--- config.mk ---
export PLATFORM = ihp-sg13g2
export DESIGN_NAME = traffic_intersection_ctrl
export DESIGN_NICKNAME = d
export VERILOG_FILES = /design/src/rtl/traffic_intersection_ctrl.sv
export SDC_FILE = /design/constraint.sdc
export NUM_CORES = 1
export LEC_CHECK = 0
export BUFFER_PORTS_ARGS = -buffer_cell sg13g2_buf_2
export CAP_MARGIN = 20
export CORE_ASPECT_RATIO = 1.25
export CORE_UTILIZATION = 60
export CTS_CLUSTER_DIAMETER = 200
export CTS_CLUSTER_SIZE = 5
export DETAILED_ROUTE_END_ITERATION = 8
export GPL_TIMING_DRIVEN = 0
export MAX_ROUTING_LAYER = Metal4
export PLACE_DENSITY = 0.81
export SLEW_MARGIN = 25
export SYNTH_ARGS = -nofsm -noshare
export SYNTH_HDL_FRONTEND = slang
export SYNTH_SLANG_ARGS = --single-unit
--- constraint.sdc ---
create_clock -name clk_10Hz -period 2.2 [get_ports clk_10Hz]
set_clock_uncertainty 0.15 [all_clocks]
set_input_delay 0.11 -clock clk_10Hz [delete_from_list [all_inputs] [get_ports clk_10Hz]]
set_output_delay 0.11 -clock clk_10Hz [all_outputs]
set_load 0.01 [all_outputs]
--- src/rtl/traffic_intersection_ctrl.sv ---
// Round-robin N-approach signal controller with pedestrian crossings, demand-driven
// early green termination and a whole-second countdown for the matrix display.
//
// state         | meaning
// S_IDLE        | disabled, all car yellows flash, pedestrian lamps dark
// S_ALL_RED     | clearance, every approach red
// S_RED_YELLOW  | active approach red+yellow
// S_GREEN       | active approach green, other crossings walk
// S_GREEN_BLINK | active green and walking crossings blink
// S_YELLOW      | active approach yellow
module traffic_intersection_ctrl #(
    parameter int N_PHASES      = 2,
    parameter int T_ALL_RED     = 10,
    parameter int T_RED_YELLOW  = 10,
    parameter int T_GREEN       = 150,
    parameter int T_GREEN_MIN   = 50,
    parameter int T_GREEN_BLINK = 40,
    parameter int T_YELLOW      = 30,
    parameter int BLINK_HALF    = 5
) (
    input  logic                clk_10Hz,
    input  logic                rst_n,
    input  logic                enable,
    input  logic [N_PHASES-1:0] ped_req,
    output logic [N_PHASES-1:0] car_red,
    output logic [N_PHASES-1:0] car_yellow,
    output logic [N_PHASES-1:0] car_green,
    output logic [N_PHASES-1:0] ped_red,
    output logic [N_PHASES-1:0] ped_green,
    output logic [N_PHASES-1:0] ped_pending,
    output logic [1:0]          active_phase,
    output logic [3:0]          countdown,
    output logic                countdown_valid
);
    typedef enum logic [2:0] {
        S_IDLE, S_ALL_RED, S_RED_YELLOW, S_GREEN, S_GREEN_BLINK, S_YELLOW
    } state_t;

    localparam int T_FULL  = T_GREEN + T_GREEN_BLINK + T_YELLOW;
    localparam int T_EARLY = T_GREEN_BLINK + T_YELLOW;

    if (N_PHASES < 2 || N_PHASES > 4 || T_FULL > 999 ||
        T_ALL_RED < 1 || T_ALL_RED > 255 || T_RED_YELLOW < 1 || T_RED_YELLOW > 255 ||
        T_GREEN < 1 || T_GREEN > 255 || T_GREEN_MIN < 1 || T_GREEN_MIN > 255 ||
        T_GREEN_BLINK < 1 || T_GREEN_BLINK > 255 || T_YELLOW < 1 || T_YELLOW > 255 ||
        BLINK_HALF < 1 || BLINK_HALF > 255) begin : g_bad_params
        $error("traffic_intersection_ctrl: parameter out of range");
    end

    state_t                state_q, state_d;
    logic [7:0]            cnt_q, cnt_d;
    logic [1:0]            phase_q, phase_d;
    logic [N_PHASES-1:0]   pend_q, pend_d;
    logic                  blink_q, blink_d;
    logic [7:0]            bcnt_q, bcnt_d;
    logic [7:0]            secs_q, secs_d;
    logic [3:0]            tenths_q, tenths_d;

    logic [7:0]            t_last;
    logic [N_PHASES-1:0]   act_mask;
    logic [N_PHASES-1:0]   set_vec;
    logic                  early;
    logic                  cd_state;

    function automatic logic [11:0] dec_bcd(input logic [7:0] s, input logic [3:0] t);
        if (t != 4'd0)      return {s, t - 4'd1};
        else if (s != 8'd0) return {s - 8'd1, 4'd9};
        else                return 12'd0;
    endfunction

    always_ff @(posedge clk_10Hz or negedge rst_n) begin
        if (!rst_n) begin
            state_q  <= S_IDLE;
            cnt_q    <= 8'd0;
            phase_q  <= 2'd0;
            pend_q   <= '0;
            blink_q  <= 1'b0;
            bcnt_q   <= 8'd0;
            secs_q   <= 8'd0;
            tenths_q <= 4'd0;
        end else begin
            state_q  <= state_d;
            cnt_q    <= cnt_d;
            phase_q  <= phase_d;
            pend_q   <= pend_d;
            blink_q  <= blink_d;
            bcnt_q   <= bcnt_d;
            secs_q   <= secs_d;
            tenths_q <= tenths_d;
        end
    end

    always_comb begin
        act_mask = '0;
        for (int i = 0; i < N_PHASES; i++) act_mask[i] = (phase_q == 2'(i));
    end

    always_comb begin
        case (state_q)
            S_ALL_RED:     t_last = 8'(T_ALL_RED - 1);
            S_RED_YELLOW:  t_last = 8'(T_RED_YELLOW - 1);
            S_GREEN:       t_last = 8'(T_GREEN - 1);
            S_GREEN_BLINK: t_last = 8'(T_GREEN_BLINK - 1);
            S_YELLOW:      t_last = 8'(T_YELLOW - 1);
            default:       t_last = 8'd0;
        endcase
    end

    // A request arriving on the decision tick itself may end green immediately.
    assign set_vec = pend_q | (ped_req & ped_red);
    assign early   = (state_q == S_GREEN) && |(set_vec & act_mask) &&
                     (cnt_q >= 8'(T_GREEN_MIN - 1));

    always_comb begin
        state_d = state_q;
        phase_d = phase_q;
        cnt_d   = cnt_q + 8'd1;
        pend_d  = set_vec;
        case (state_q)
            S_IDLE:        state_d = S_ALL_RED;
            S_ALL_RED:     if (cnt_q == t_last) state_d = S_RED_YELLOW;
            S_RED_YELLOW:  if (cnt_q == t_last) state_d = S_GREEN;
            S_GREEN:       if (cnt_q == t_last || early) state_d = S_GREEN_BLINK;
            S_GREEN_BLINK: if (cnt_q == t_last) state_d = S_YELLOW;
            S_YELLOW: begin
                if (cnt_q == t_last) begin
                    state_d = S_ALL_RED;
                    phase_d = (phase_q == 2'(N_PHASES - 1)) ? 2'd0 : phase_q + 2'd1;
                end
            end
            default:       state_d = S_IDLE;
        endcase
        if (state_d == S_GREEN && state_q != S_GREEN) pend_d = set_vec & act_mask;
        if (!enable) begin
            state_d = S_IDLE;
            phase_d = 2'd0;
            pend_d  = '0;
        end
        if (state_d != state_q || state_d == S_IDLE) cnt_d = 8'd0;
    end

    // Blink phase restarts dark on every entry into a blinking state.
    always_comb begin
        blink_d = 1'b0;
        bcnt_d  = 8'd0;
        if ((state_d == S_IDLE || state_d == S_GREEN_BLINK) && state_d == state_q) begin
            if (bcnt_q == 8'(BLINK_HALF - 1)) begin
                blink_d = ~blink_q;
            end else begin
                blink_d = blink_q;
                bcnt_d  = bcnt_q + 8'd1;
            end
        end
    end

    always_comb begin
        secs_d   = secs_q;
        tenths_d = tenths_q;
        if (state_q == S_RED_YELLOW && state_d == S_GREEN) begin
            secs_d   = 8'(T_FULL / 10);
            tenths_d = 4'(T_FULL % 10);
        end else if (state_q == S_GREEN && state_d == S_GREEN_BLINK) begin
            secs_d   = 8'(T_EARLY / 10);
            tenths_d = 4'(T_EARLY % 10);
        end
        if (state_d == S_GREEN || state_d == S_GREEN_BLINK || state_d == S_YELLOW)
            {secs_d, tenths_d} = dec_bcd(secs_d, tenths_d);
    end

    always_comb begin
        car_red    = '0;
        car_yellow = '0;
        car_green  = '0;
        ped_red    = '0;
        ped_green  = '0;
        if (state_q == S_IDLE) begin
            car_yellow = {N_PHASES{blink_q}};
        end else begin
            for (int i = 0; i < N_PHASES; i++) begin
                if (act_mask[i]) begin
                    ped_red[i] = 1'b1;
                    case (state_q)
                        S_ALL_RED:     car_red[i] = 1'b1;
                        S_RED_YELLOW: begin
                            car_red[i]    = 1'b1;
                            car_yellow[i] = 1'b1;
                        end
                        S_GREEN:       car_green[i] = 1'b1;
                        S_GREEN_BLINK: car_green[i] = blink_q;
                        default:       car_yellow[i] = 1'b1;
                    endcase
                end else begin
                    car_red[i] = 1'b1;
                    if (state_q == S_GREEN)            ped_green[i] = 1'b1;
                    else if (state_q == S_GREEN_BLINK) ped_green[i] = blink_q;
                    else                               ped_red[i]   = 1'b1;
                end
            end
        end
    end

    assign cd_state        = (state_q == S_GREEN) || (state_q == S_GREEN_BLINK) ||
                             (state_q == S_YELLOW);
    assign countdown_valid = cd_state && (secs_q < 8'd10);
    assign countdown       = countdown_valid ? secs_q[3:0] : 4'd0;
    assign ped_pending     = pend_q;
    assign active_phase    = phase_q;

endmodule

==> results of run 1 <==
-- area by class of cell --
class / count / area, µm²
clock buffers: 9 / 131
clock inverters: 4 / 21.8
repair buffers: 56 / 501
plain buffers: 8 / 99.8
inverters: 12 / 65.3
fillers: 336 / 1840
flip-flops and latches: 36 / 1770
multi-input cells: 235 / 2330
-- worst max-delay path: cells and delay by family, from the launching register on --
family / cells / cell delay (ns)
buffers and inverters: 5 / 0.50
AOI/OAI and AO/OA: 2 / 0.28
DFF: 1 / 0.19
and+or+nand+nor: 4 / 0.65
muxes: 1 / 0.19
-- timing repair --
| action | in CTS | in global routing |
|---|---|---|
| setup endpoints to repair | 9 | 13 |
| setup buffers | 7 | 7 |
| hold buffers | 3 | 0 |
| resized for setup | 0 | 12 |
| pin swaps | 3 | 6 |
| hold endpoints to repair | 4 | 0 |
-- per-stage QoR --
| stage | total power, mW | setup slack [ns] | TNS [ns] | instance area (µm²) |
|---|---|---|---|---|
| 2_1_floorplan | 1.73 | 0.373 | 0 | 4230 |
| 3_3_place_gp | 1.94 | 0.00463 | 0 | 4440 |
| 3_5_place_dp | 1.97 | -0.141 | -0.766 | 4560 |
| 4_1_cts | 2.31 | 0.00662 | 0 | 4820 |
| 5_1_grt | 2.49 | -0.00303 | -0.00303 | 4910 |
| 6_report | 2.36 | 0.117 | 0 | 4910 |
-- synthesized netlist by cell type (all sizes together) --
cell type / n / area (µm²)
inv: 12 / 65.3
and2: 7 / 63.5
a21oi: 25 / 227
o21ai: 30 / 272
nand3b: 4 / 50.8
a21o: 6 / 76.2
or4: 2 / 29.0
nand3: 10 / 90.7
nor2: 49 / 359
dfrbpq: 36 / 1760
or2: 8 / 72.6
nor2b: 6 / 58.1
nor4: 2 / 32.7
and3: 1 / 12.7
nand4: 5 / 54.4
and4: 4 / 58.1
a22oi: 4 / 43.4
buf: 8 / 98.0
or3: 3 / 38.1
mux2: 5 / 90.7
nor3: 13 / 125
a221oi: 6 / 87.1
nand2b: 11 / 99.8
xnor2: 8 / 116
nand2: 18 / 131
xor2: 8 / 116
-- path summary, 6_finish.rpt --
path                            start          to  slack (ns)  cells after the start
setup / recovery           state_q[2]   secs_q[4]        0.12                     12
hold / removal                  rst_n  state_q[1]        0.08                      2
setup reg to reg           state_q[2]   secs_q[4]        0.12                     12
hold reg to reg             bcnt_q[0]   bcnt_q[0]        0.17                      1
max in group asynchronous       rst_n   secs_q[2]        1.50                      3
min in group clk_10Hz       bcnt_q[0]   bcnt_q[0]        0.17                      1
-- cell families after synthesis --
logic type                count (synthesis)  synth area share (%)
AOI/OAI and AO/OA                        71                  16.7
DFF                                      36                  41.7
xor gates and xnor gates                 16                  5.49
buffers and inverters                    20                  3.86
and+or+nand+nor                         143                  30.1
muxes                                     5                  2.14
-- sequential cells by signal, indices dropped and copies added, names as in the netlist --
| name | count |
|---|---|
| secs_q | 8 |
| active_phase | 2 |
| tenths_q | 4 |
| state_q | 3 |
| ped_pending | 2 |
| cnt_q | 8 |
| blink_q | 1 |
| bcnt_q | 8 |
-- routing by layer --
metal	wire length (µm)	global-route usage, %	vias to the layer above
Metal5	0	-	-
Metal1	-	-	1179
Metal2	4750	23.9	1066
Metal4	327	0	0
Metal3	3260	11.6	66
-- power groups by stage --
stage	registers (mW)	clock network, mW	logic [mW]
2_1_floorplan	1.15	0	0.581
3_3_place_gp	1.17	0	0.769
3_5_place_dp	1.17	0	0.802
4_1_cts	1.16	0.321	0.823
5_1_grt	1.18	0.345	0.966
6_report	1.17	0.316	0.878
==> results.yml, run 1 <==
timing:
  setup_violations: 0
  drv_fanout: 0
  hold_ws_ns: 0.0846
  tightest_slew_ns: 0.273
  fin_crit_ns: 2.08
  finalCritPeriodShare_pct: 94.7
  maxSlewViolCount: 0
  slew_headroom_pct: 89.1
  fmax_mhz: 480
  hold_violations: 0
global_route:
  grtUsageTotal_pct: 11.8
  grt_pass1_wl_um: 13300
  overflow: 0
  grt_pass1_vias: 2254
  grt_start_max_net_pins: 9
  antenna_found_initial: 0
placement:
  gp_congestion: 0.583
  io_buffers: 23
  hpwlAfterDp_um: 6080
  dp_cells: 330
floorplan:
  core-area_um2: 6750
  rows: 24
  die_h_um: 129
  taps: 0
  fp.dieW_um: 110
  io_pins: 24
  dieArea_um2: 14200
  start_util_pct: 62.7
final_layout:
  syn2layout_area_growth_pct: 16.0
  layout_common_cells: "nor2_1 (47), dfrbpq_1 (35), o21ai_1 (30), buf_2 (30), buf_1 (26)"
  mostFrequentLayoutCell: "nor2_1"
  drive_above_1_share_pct: 15.0
  utilization_pct: 72.7
  diodes: 0
  fin_nets: 363
  finalNonFillerCells: 360
detailed_routing:
  num_vias: 2311
  drc: 0
  drtAntennaViolNets: 0
  wl_per_cell_um: 23.2
  first_pass_iters: 4
  wl_um: 8340
  drtIter0Drc: 162
  vias_per_cell: 6.42
setup_path:
  critical_path_arrival_ns: 2.04
  crit_chain: "buf_8, buf_2, nand3b_1, buf_4, buf_4, nor2_1, nand4_1, a21oi_2, o21ai_1, buf_2, nor4_2, mux2_1"
  worst_path_max_delay_cell: "nand4_1"
  slowest_delay_ns: 0.27
  worstPathRequired_ns: 2.16
  startpoint_type: "flip-flop"
  crit_fanout: 8
  endpoint_kind: "flip-flop"
  critPathKind: "flip-flop to flip-flop"
power:
  seqPwrFrac_pct: 49.4
  p_clk_share_pct: 13.4
  power_switching_mw: 0.753
  swShare_pct: 31.9
  peakVddDrop_v: 0.00648
  p_int_mw: 1.61
  power.density_nw_per_um2: 481
  power_frac_comb_pct: 37.2
  leakagePower_nw: 137
clock_tree:
  cts_sinks: 36
  numCtsBuffers: 9
  cts_tree: "built"
  clk_latency_ns: 0.23
  clockBufferDepth: 2
  clkTransAtPathRegs_ns: 0.04
  cts_htree_levels: 3
  cts_root_buf: "buf_4"
synth:
  synth_fp_nets: 296
  synth_seq_cells: 36
  netlist_instances: 291
  syn_area_um2: 4230
  yosysUniqueCellTypes: 32
  ys_warn_count: 1
  ys_seq_area_share_pct: 41.7
  syn_area_per_cell_um2: 14.5
flow_run:
  cap_violations: 0
run_status:
  outcome: "complete, no violations"
min_path:
  min_path_type: "input pin to async pin"
Note: power is estimated with default switching activity, not from simulation.
==> run 2: changes to the inputs <==
- MAX_ROUTING_LAYER: Metal4 -> default
==> results.yml, run 2 (same netlist as run 1, synthesis figures left out) <==
run_status:
  outcome: "complete, no violations"
detailed_routing:
  drc: 0
  first_pass_iters: 4
  wl_um: 8300
  num_vias: 2309
  drtIter0Drc: 134
  drtAntennaViolNets: 0
  vias_per_cell: 6.43
  wl_per_cell_um: 23.1
power:
  power.density_nw_per_um2: 480
  peakVddDrop_v: 0.00645
  leakagePower_nw: 138
global_route:
  grt_start_max_net_pins: 9
  overflow: 0
  grt_pass1_vias: 2246
  grtUsageTotal_pct: 8.38
  antenna_found_initial: 0
  grt_pass1_wl_um: 13200
final_layout:
  drive_above_1_share_pct: 15.0
  mostFrequentLayoutCell: "nor2_1"
  layout_common_cells: "nor2_1 (47), dfrbpq_1 (35), o21ai_1 (30), buf_2 (30), buf_1 (25)"
  finalNonFillerCells: 359
  design_area_um2: 4900
  top_regs: "bcnt_q (8), cnt_q (8), secs_q (8)"
  diodes: 0
  fin_nets: 362
  syn2layout_area_growth_pct: 15.9
timing:
  drv_fanout: 0
  fmax_mhz: 483
  tightest_slew_ns: 0.273
  hold_violations: 0
  maxSlewViolCount: 0
  rsz0062_at_grt: "no"
  fin_crit_ns: 2.07
  finalCritPeriodShare_pct: 94.2
  slew_headroom_pct: 89.1
  setup_violations: 0
clock_tree:
  numCtsBuffers: 9
  cts_root_buf: "buf_4"
  cts_sinks: 36
  clkTransAtPathRegs_ns: 0.04
  clockBufferDepth: 2
  clk_latency_ns: 0.23
  cts_htree_levels: 3
  cts_tree: "built"
min_path:
  min_path_type: "input pin to async pin"
setup_path:
  endpoint_kind: "flip-flop"
  worstPathRequired_ns: 2.16
  critical_path_arrival_ns: 2.03
  rrSetupSlack_ns: 0.13
  r2r-end: "tenths_q[0]"
  reg2regPathDepth: 13
  crit_fanout: 8
  startpoint_type: "flip-flop"
  reg2reg_from: "state_q[2]"
  worst_path_max_delay_cell: "a221oi_1"
  critPathKind: "flip-flop to flip-flop"
  slowest_delay_ns: 0.21
  cp_num_buf_inv: 5
  crit_chain: "buf_8, buf_2, nand3b_1, buf_4, mux2_1, o21ai_1, nor3_2, buf_2, o21ai_1, a221oi_1, buf_2, a221oi_1, nand2b_1"
  crit_top_cell: "buf_2"
  path_delay_family: "buffers and inverters"
placement:
  gp_congestion: 0.473
  hpwlAfterDp_um: 6080
  io_buffers: 23
  dp_cells: 330
  placed_area_um2: 4560
floorplan:
  rows: 24
  fp.dieW_um: 110
  io_pins: 24
  dieArea_um2: 14200
  taps: 0
  start_util_pct: 62.7
  die_h_um: 129
  core-area_um2: 6750
flow_run:
  cap_violations: 0
run 2: changes by cell type in the layout (fill, tap and decap cells not counted):
cell	previous run	this run
buf_1	26	25
run 2: metal layers:
metal,up-vias,wire length (µm),GRT usage (%)
Metal5,-,0,0
Metal1,1180,-,-
Metal3,88,3280,11.8
Metal4,0,405,0
Metal2,1041,4620,23.6
run 2: worst max path at each step:
stage	to	startpoint	slack, ns	cells past startpoint
finish	tenths_q[0]	state_q[2]	0.13	13
global route	secs_q[4]	state_q[1]	0.001	11
CTS	secs_q[4]	state_q[1]	0.007	11
detailed placement	tenths_q[0]	state_q[2]	-0.14	11
global placement	tenths_q[0]	state_q[2]	0.005	9
floorplan	tenths_q[0]	state_q[2]	0.37	9
run 2: worst reg2reg max path: cells and delay by family, from the launching register on:
family / cells / stage delay, ns
multiplexers: 1 / 0.13
AND/OR/NAND/NOR: 3 / 0.36
flip-flops: 1 / 0.19
AO/OA/AOI/OAI: 4 / 0.55
buffers and inverters: 5 / 0.58
run 2: report_power, final:
group	total [mW]	internal, mW	switching (mW)
Combinational	0.872	0.381	0.491
Sequential	1.16	1.07	0.0980
Clock	0.315	0.155	0.159
Total	2.35	1.60	0.749
run 2: layout make-up:
| cell class | count | area, µm² |
|---|---|---|
| Inverter | 12 | 65.3 |
| Clock buffer | 9 | 131 |
| Buffer | 8 | 99.8 |
| Fill cell | 335 | 1850 |
| Clock inverter | 4 | 21.8 |
| Timing Repair Buffer | 55 | 494 |
| Multi-Input combinational cell | 235 | 2330 |
| Sequential cell | 36 | 1770 |
run 2: what timing repair did:
action | in CTS | in global routing
pin swaps | 3 | 6
hold buffers | 3 | 0
gates resized for setup | 0 | 12
setup endpoints to repair | 9 | 13
hold endpoints to repair | 4 | 0
setup buffers | 7 | 6
run 2: metrics by stage:
stage / hold WS [ns] / TNS (ns) / worst slack [ns] / total power, mW / util [%]
2_1_floorplan: 0.0570 / 0 / 0.373 / 1.73 / -
3_3_place_gp: 0.149 / 0 / 0.00463 / 1.94 / 65.8
3_5_place_dp: 0.141 / -0.766 / -0.141 / 1.97 / 67.5
4_1_cts: 0.103 / 0 / 0.00662 / 2.31 / 71.5
5_1_grt: 0.110 / 0 / 0.00149 / 2.49 / 72.6
6_report: 0.0858 / 0 / 0.127 / 2.35 / 72.6
==> run 3: changes to the inputs <==
- SETUP_SLACK_MARGIN: default -> 0.15
==> results.yml, run 3 (same netlist as run 1, synthesis figures left out) <==
final_layout:
  diodes: 0
  top_regs: "bcnt_q (8), cnt_q (8), secs_q (8)"
  drive_above_1_share_pct: 15.3
  layout_common_cells: "nor2_1 (47), buf_1 (38), dfrbpq_1 (33), o21ai_1 (30), buf_2 (26)"
  fill_cells: 302
  mostFrequentLayoutCell: "nor2_1"
  utilization_pct: 75.2
  syn2layout_area_growth_pct: 19.9
  fin_nets: 375
  regArea_um2: 1770
  multi_input_area_um2: 2330
  finalNonFillerCells: 372
global_route:
  grt_pass1_vias: 2291
  overflow: 0
  grt_pass1_wl_um: 13400
  antenna_found_initial: 0
  grtUsageTotal_pct: 8.48
  grt_start_max_net_pins: 9
power:
  p_int_mw: 1.69
  leakagePower_nw: 136
  power_switching_mw: 0.799
  power_frac_comb_pct: 40.3
  seqPwrFrac_pct: 46.9
  swShare_pct: 32.1
  peakVddDrop_v: 0.00717
  p_clk_share_pct: 12.8
  power.density_nw_per_um2: 489
floorplan:
  rows: 24
  dieArea_um2: 14200
  core-area_um2: 6750
  io_pins: 24
  start_util_pct: 62.7
  fp.dieW_um: 110
  die_h_um: 129
  taps: 0
timing:
  finalCritPeriodShare_pct: 91.5
  slew_headroom_pct: 90.4
  hold_violations: 0
  drv_fanout: 0
  fin_crit_ns: 2.01
  rsz0062_at_grt: "no"
  setup_violations: 0
  hold_ws_ns: 0.0991
  tightest_slew_ns: 0.240
  fmax_mhz: 497
  maxSlewViolCount: 0
detailed_routing:
  drt-metal2-wl_um: 4690
  wl_metal3_um: 3370
  num_vias: 2431
  vias_per_cell: 6.53
  drtIter0Drc: 182
  first_pass_iters: 4
  wl_um: 8770
  wl_metal4_um: 704
  wl_per_cell_um: 23.6
  drc: 0
  drtAntennaViolNets: 0
clock_tree:
  clk_latency_ns: 0.23
  numCtsBuffers: 9
  cts_tree: "built"
  clockBufferDepth: 2
  cts_root_buf: "buf_4"
  cts_htree_levels: 3
  cts_sinks: 36
  clkTransAtPathRegs_ns: 0.04
setup_path:
  startpoint_type: "flip-flop"
  crit_fanout: 8
  reg2reg_from: "state_q[2]"
  crit_chain: "buf_8, buf_1, nor2_1, a221oi_1, a221oi_1, nor3_2, buf_8, o21ai_1, nor2_2, nor4_2, mux2_1"
  cp_num_buf_inv: 3
  worstPathRequired_ns: 2.16
  path_delay_family: "simple AND/OR/NAND/NOR gates"
  critPathKind: "flip-flop to flip-flop"
  worst_path_max_delay_cell: "a221oi_1"
  reg2regPathDepth: 11
  rrSetupSlack_ns: 0.19
  critical_path_arrival_ns: 1.98
  r2r-end: "secs_q[4]"
  slowest_delay_ns: 0.26
  endpoint_kind: "flip-flop"
placement:
  dp_cells: 330
  hpwlAfterDp_um: 6080
  io_buffers: 23
  gp_congestion: 0.473
min_path:
  min_path_type: "input pin to async pin"
run_status:
  outcome: "complete, no violations"
flow_run:
  cap_violations: 0
-- run 3: cell count changes in the layout (fill, tap and decap cells not counted), sizes merged --
| cell | change |
|---|---|
| buf | +13 |
-- run 3: cell type report --
class                           instances  area share, %
Multi-Input combinational cell        235           45.9
Sequential cell                        36           34.9
Timing Repair Buffer                   68           13.0
Clock buffer                            9           2.57
Buffer                                  8           1.97
Inverter                               12           1.29
Clock inverter                          4          0.429
-- run 3: routing by layer --
layer | share of wire (%) | vias up | global-route usage (%)
Metal2 | 53 | 1091 | 23.8
Metal1 | - | 1211 | -
Metal5 | 0 | - | 0
Metal3 | 38 | 129 | 11.9
Metal4 | 8.0 | 0 | 0
-- run 3: repair_timing --
item / CTS / global route
endpoints found under the setup margin: 13 / 13
setup buffers: 15 / 11
hold buffers: 3 / 0
pin swaps: 7 / 10
hold endpoints to repair: 4 / 0
resized for setup: 6 / 17
-- run 3: worst max-delay path by stage --
stage | start | end | slack [ns] | cells after the start
after floorplan | state_q[2] | tenths_q[0] | 0.37 | 9
after global placement | state_q[2] | tenths_q[0] | 0.005 | 9
after detailed placement | state_q[2] | tenths_q[0] | -0.14 | 11
after CTS | state_q[2] | secs_q[4] | 0.16 | 12
after global routing | state_q[2] | secs_q[2] | 0.08 | 12
final | state_q[2] | secs_q[4] | 0.19 | 11
-- run 3: through the flow --
step	setup WS, ns	power, mW	cell area (µm²)	TNS, ns
detailed placement	-0.141	1.97	4560	-0.766
CTS	0.165	2.35	4900	0
floorplan	0.373	1.73	4230	0
finish	0.186	2.48	5070	0
global route	0.0838	2.62	5070	0
global placement	0.00463	1.94	4440	0
-- run 3: power groups by stage --
| stage | Combinational [mW] | Clock [mW] | Sequential, mW |
|---|---|---|---|
| 6_report | 1.00 | 0.317 | 1.17 |
| 5_1_grt | 1.09 | 0.348 | 1.18 |
| 4_1_cts | 0.862 | 0.321 | 1.16 |
| 3_5_place_dp | 0.802 | 0 | 1.17 |
| 3_3_place_gp | 0.769 | 0 | 1.17 |
| 2_1_floorplan | 0.581 | 0 | 1.15 |
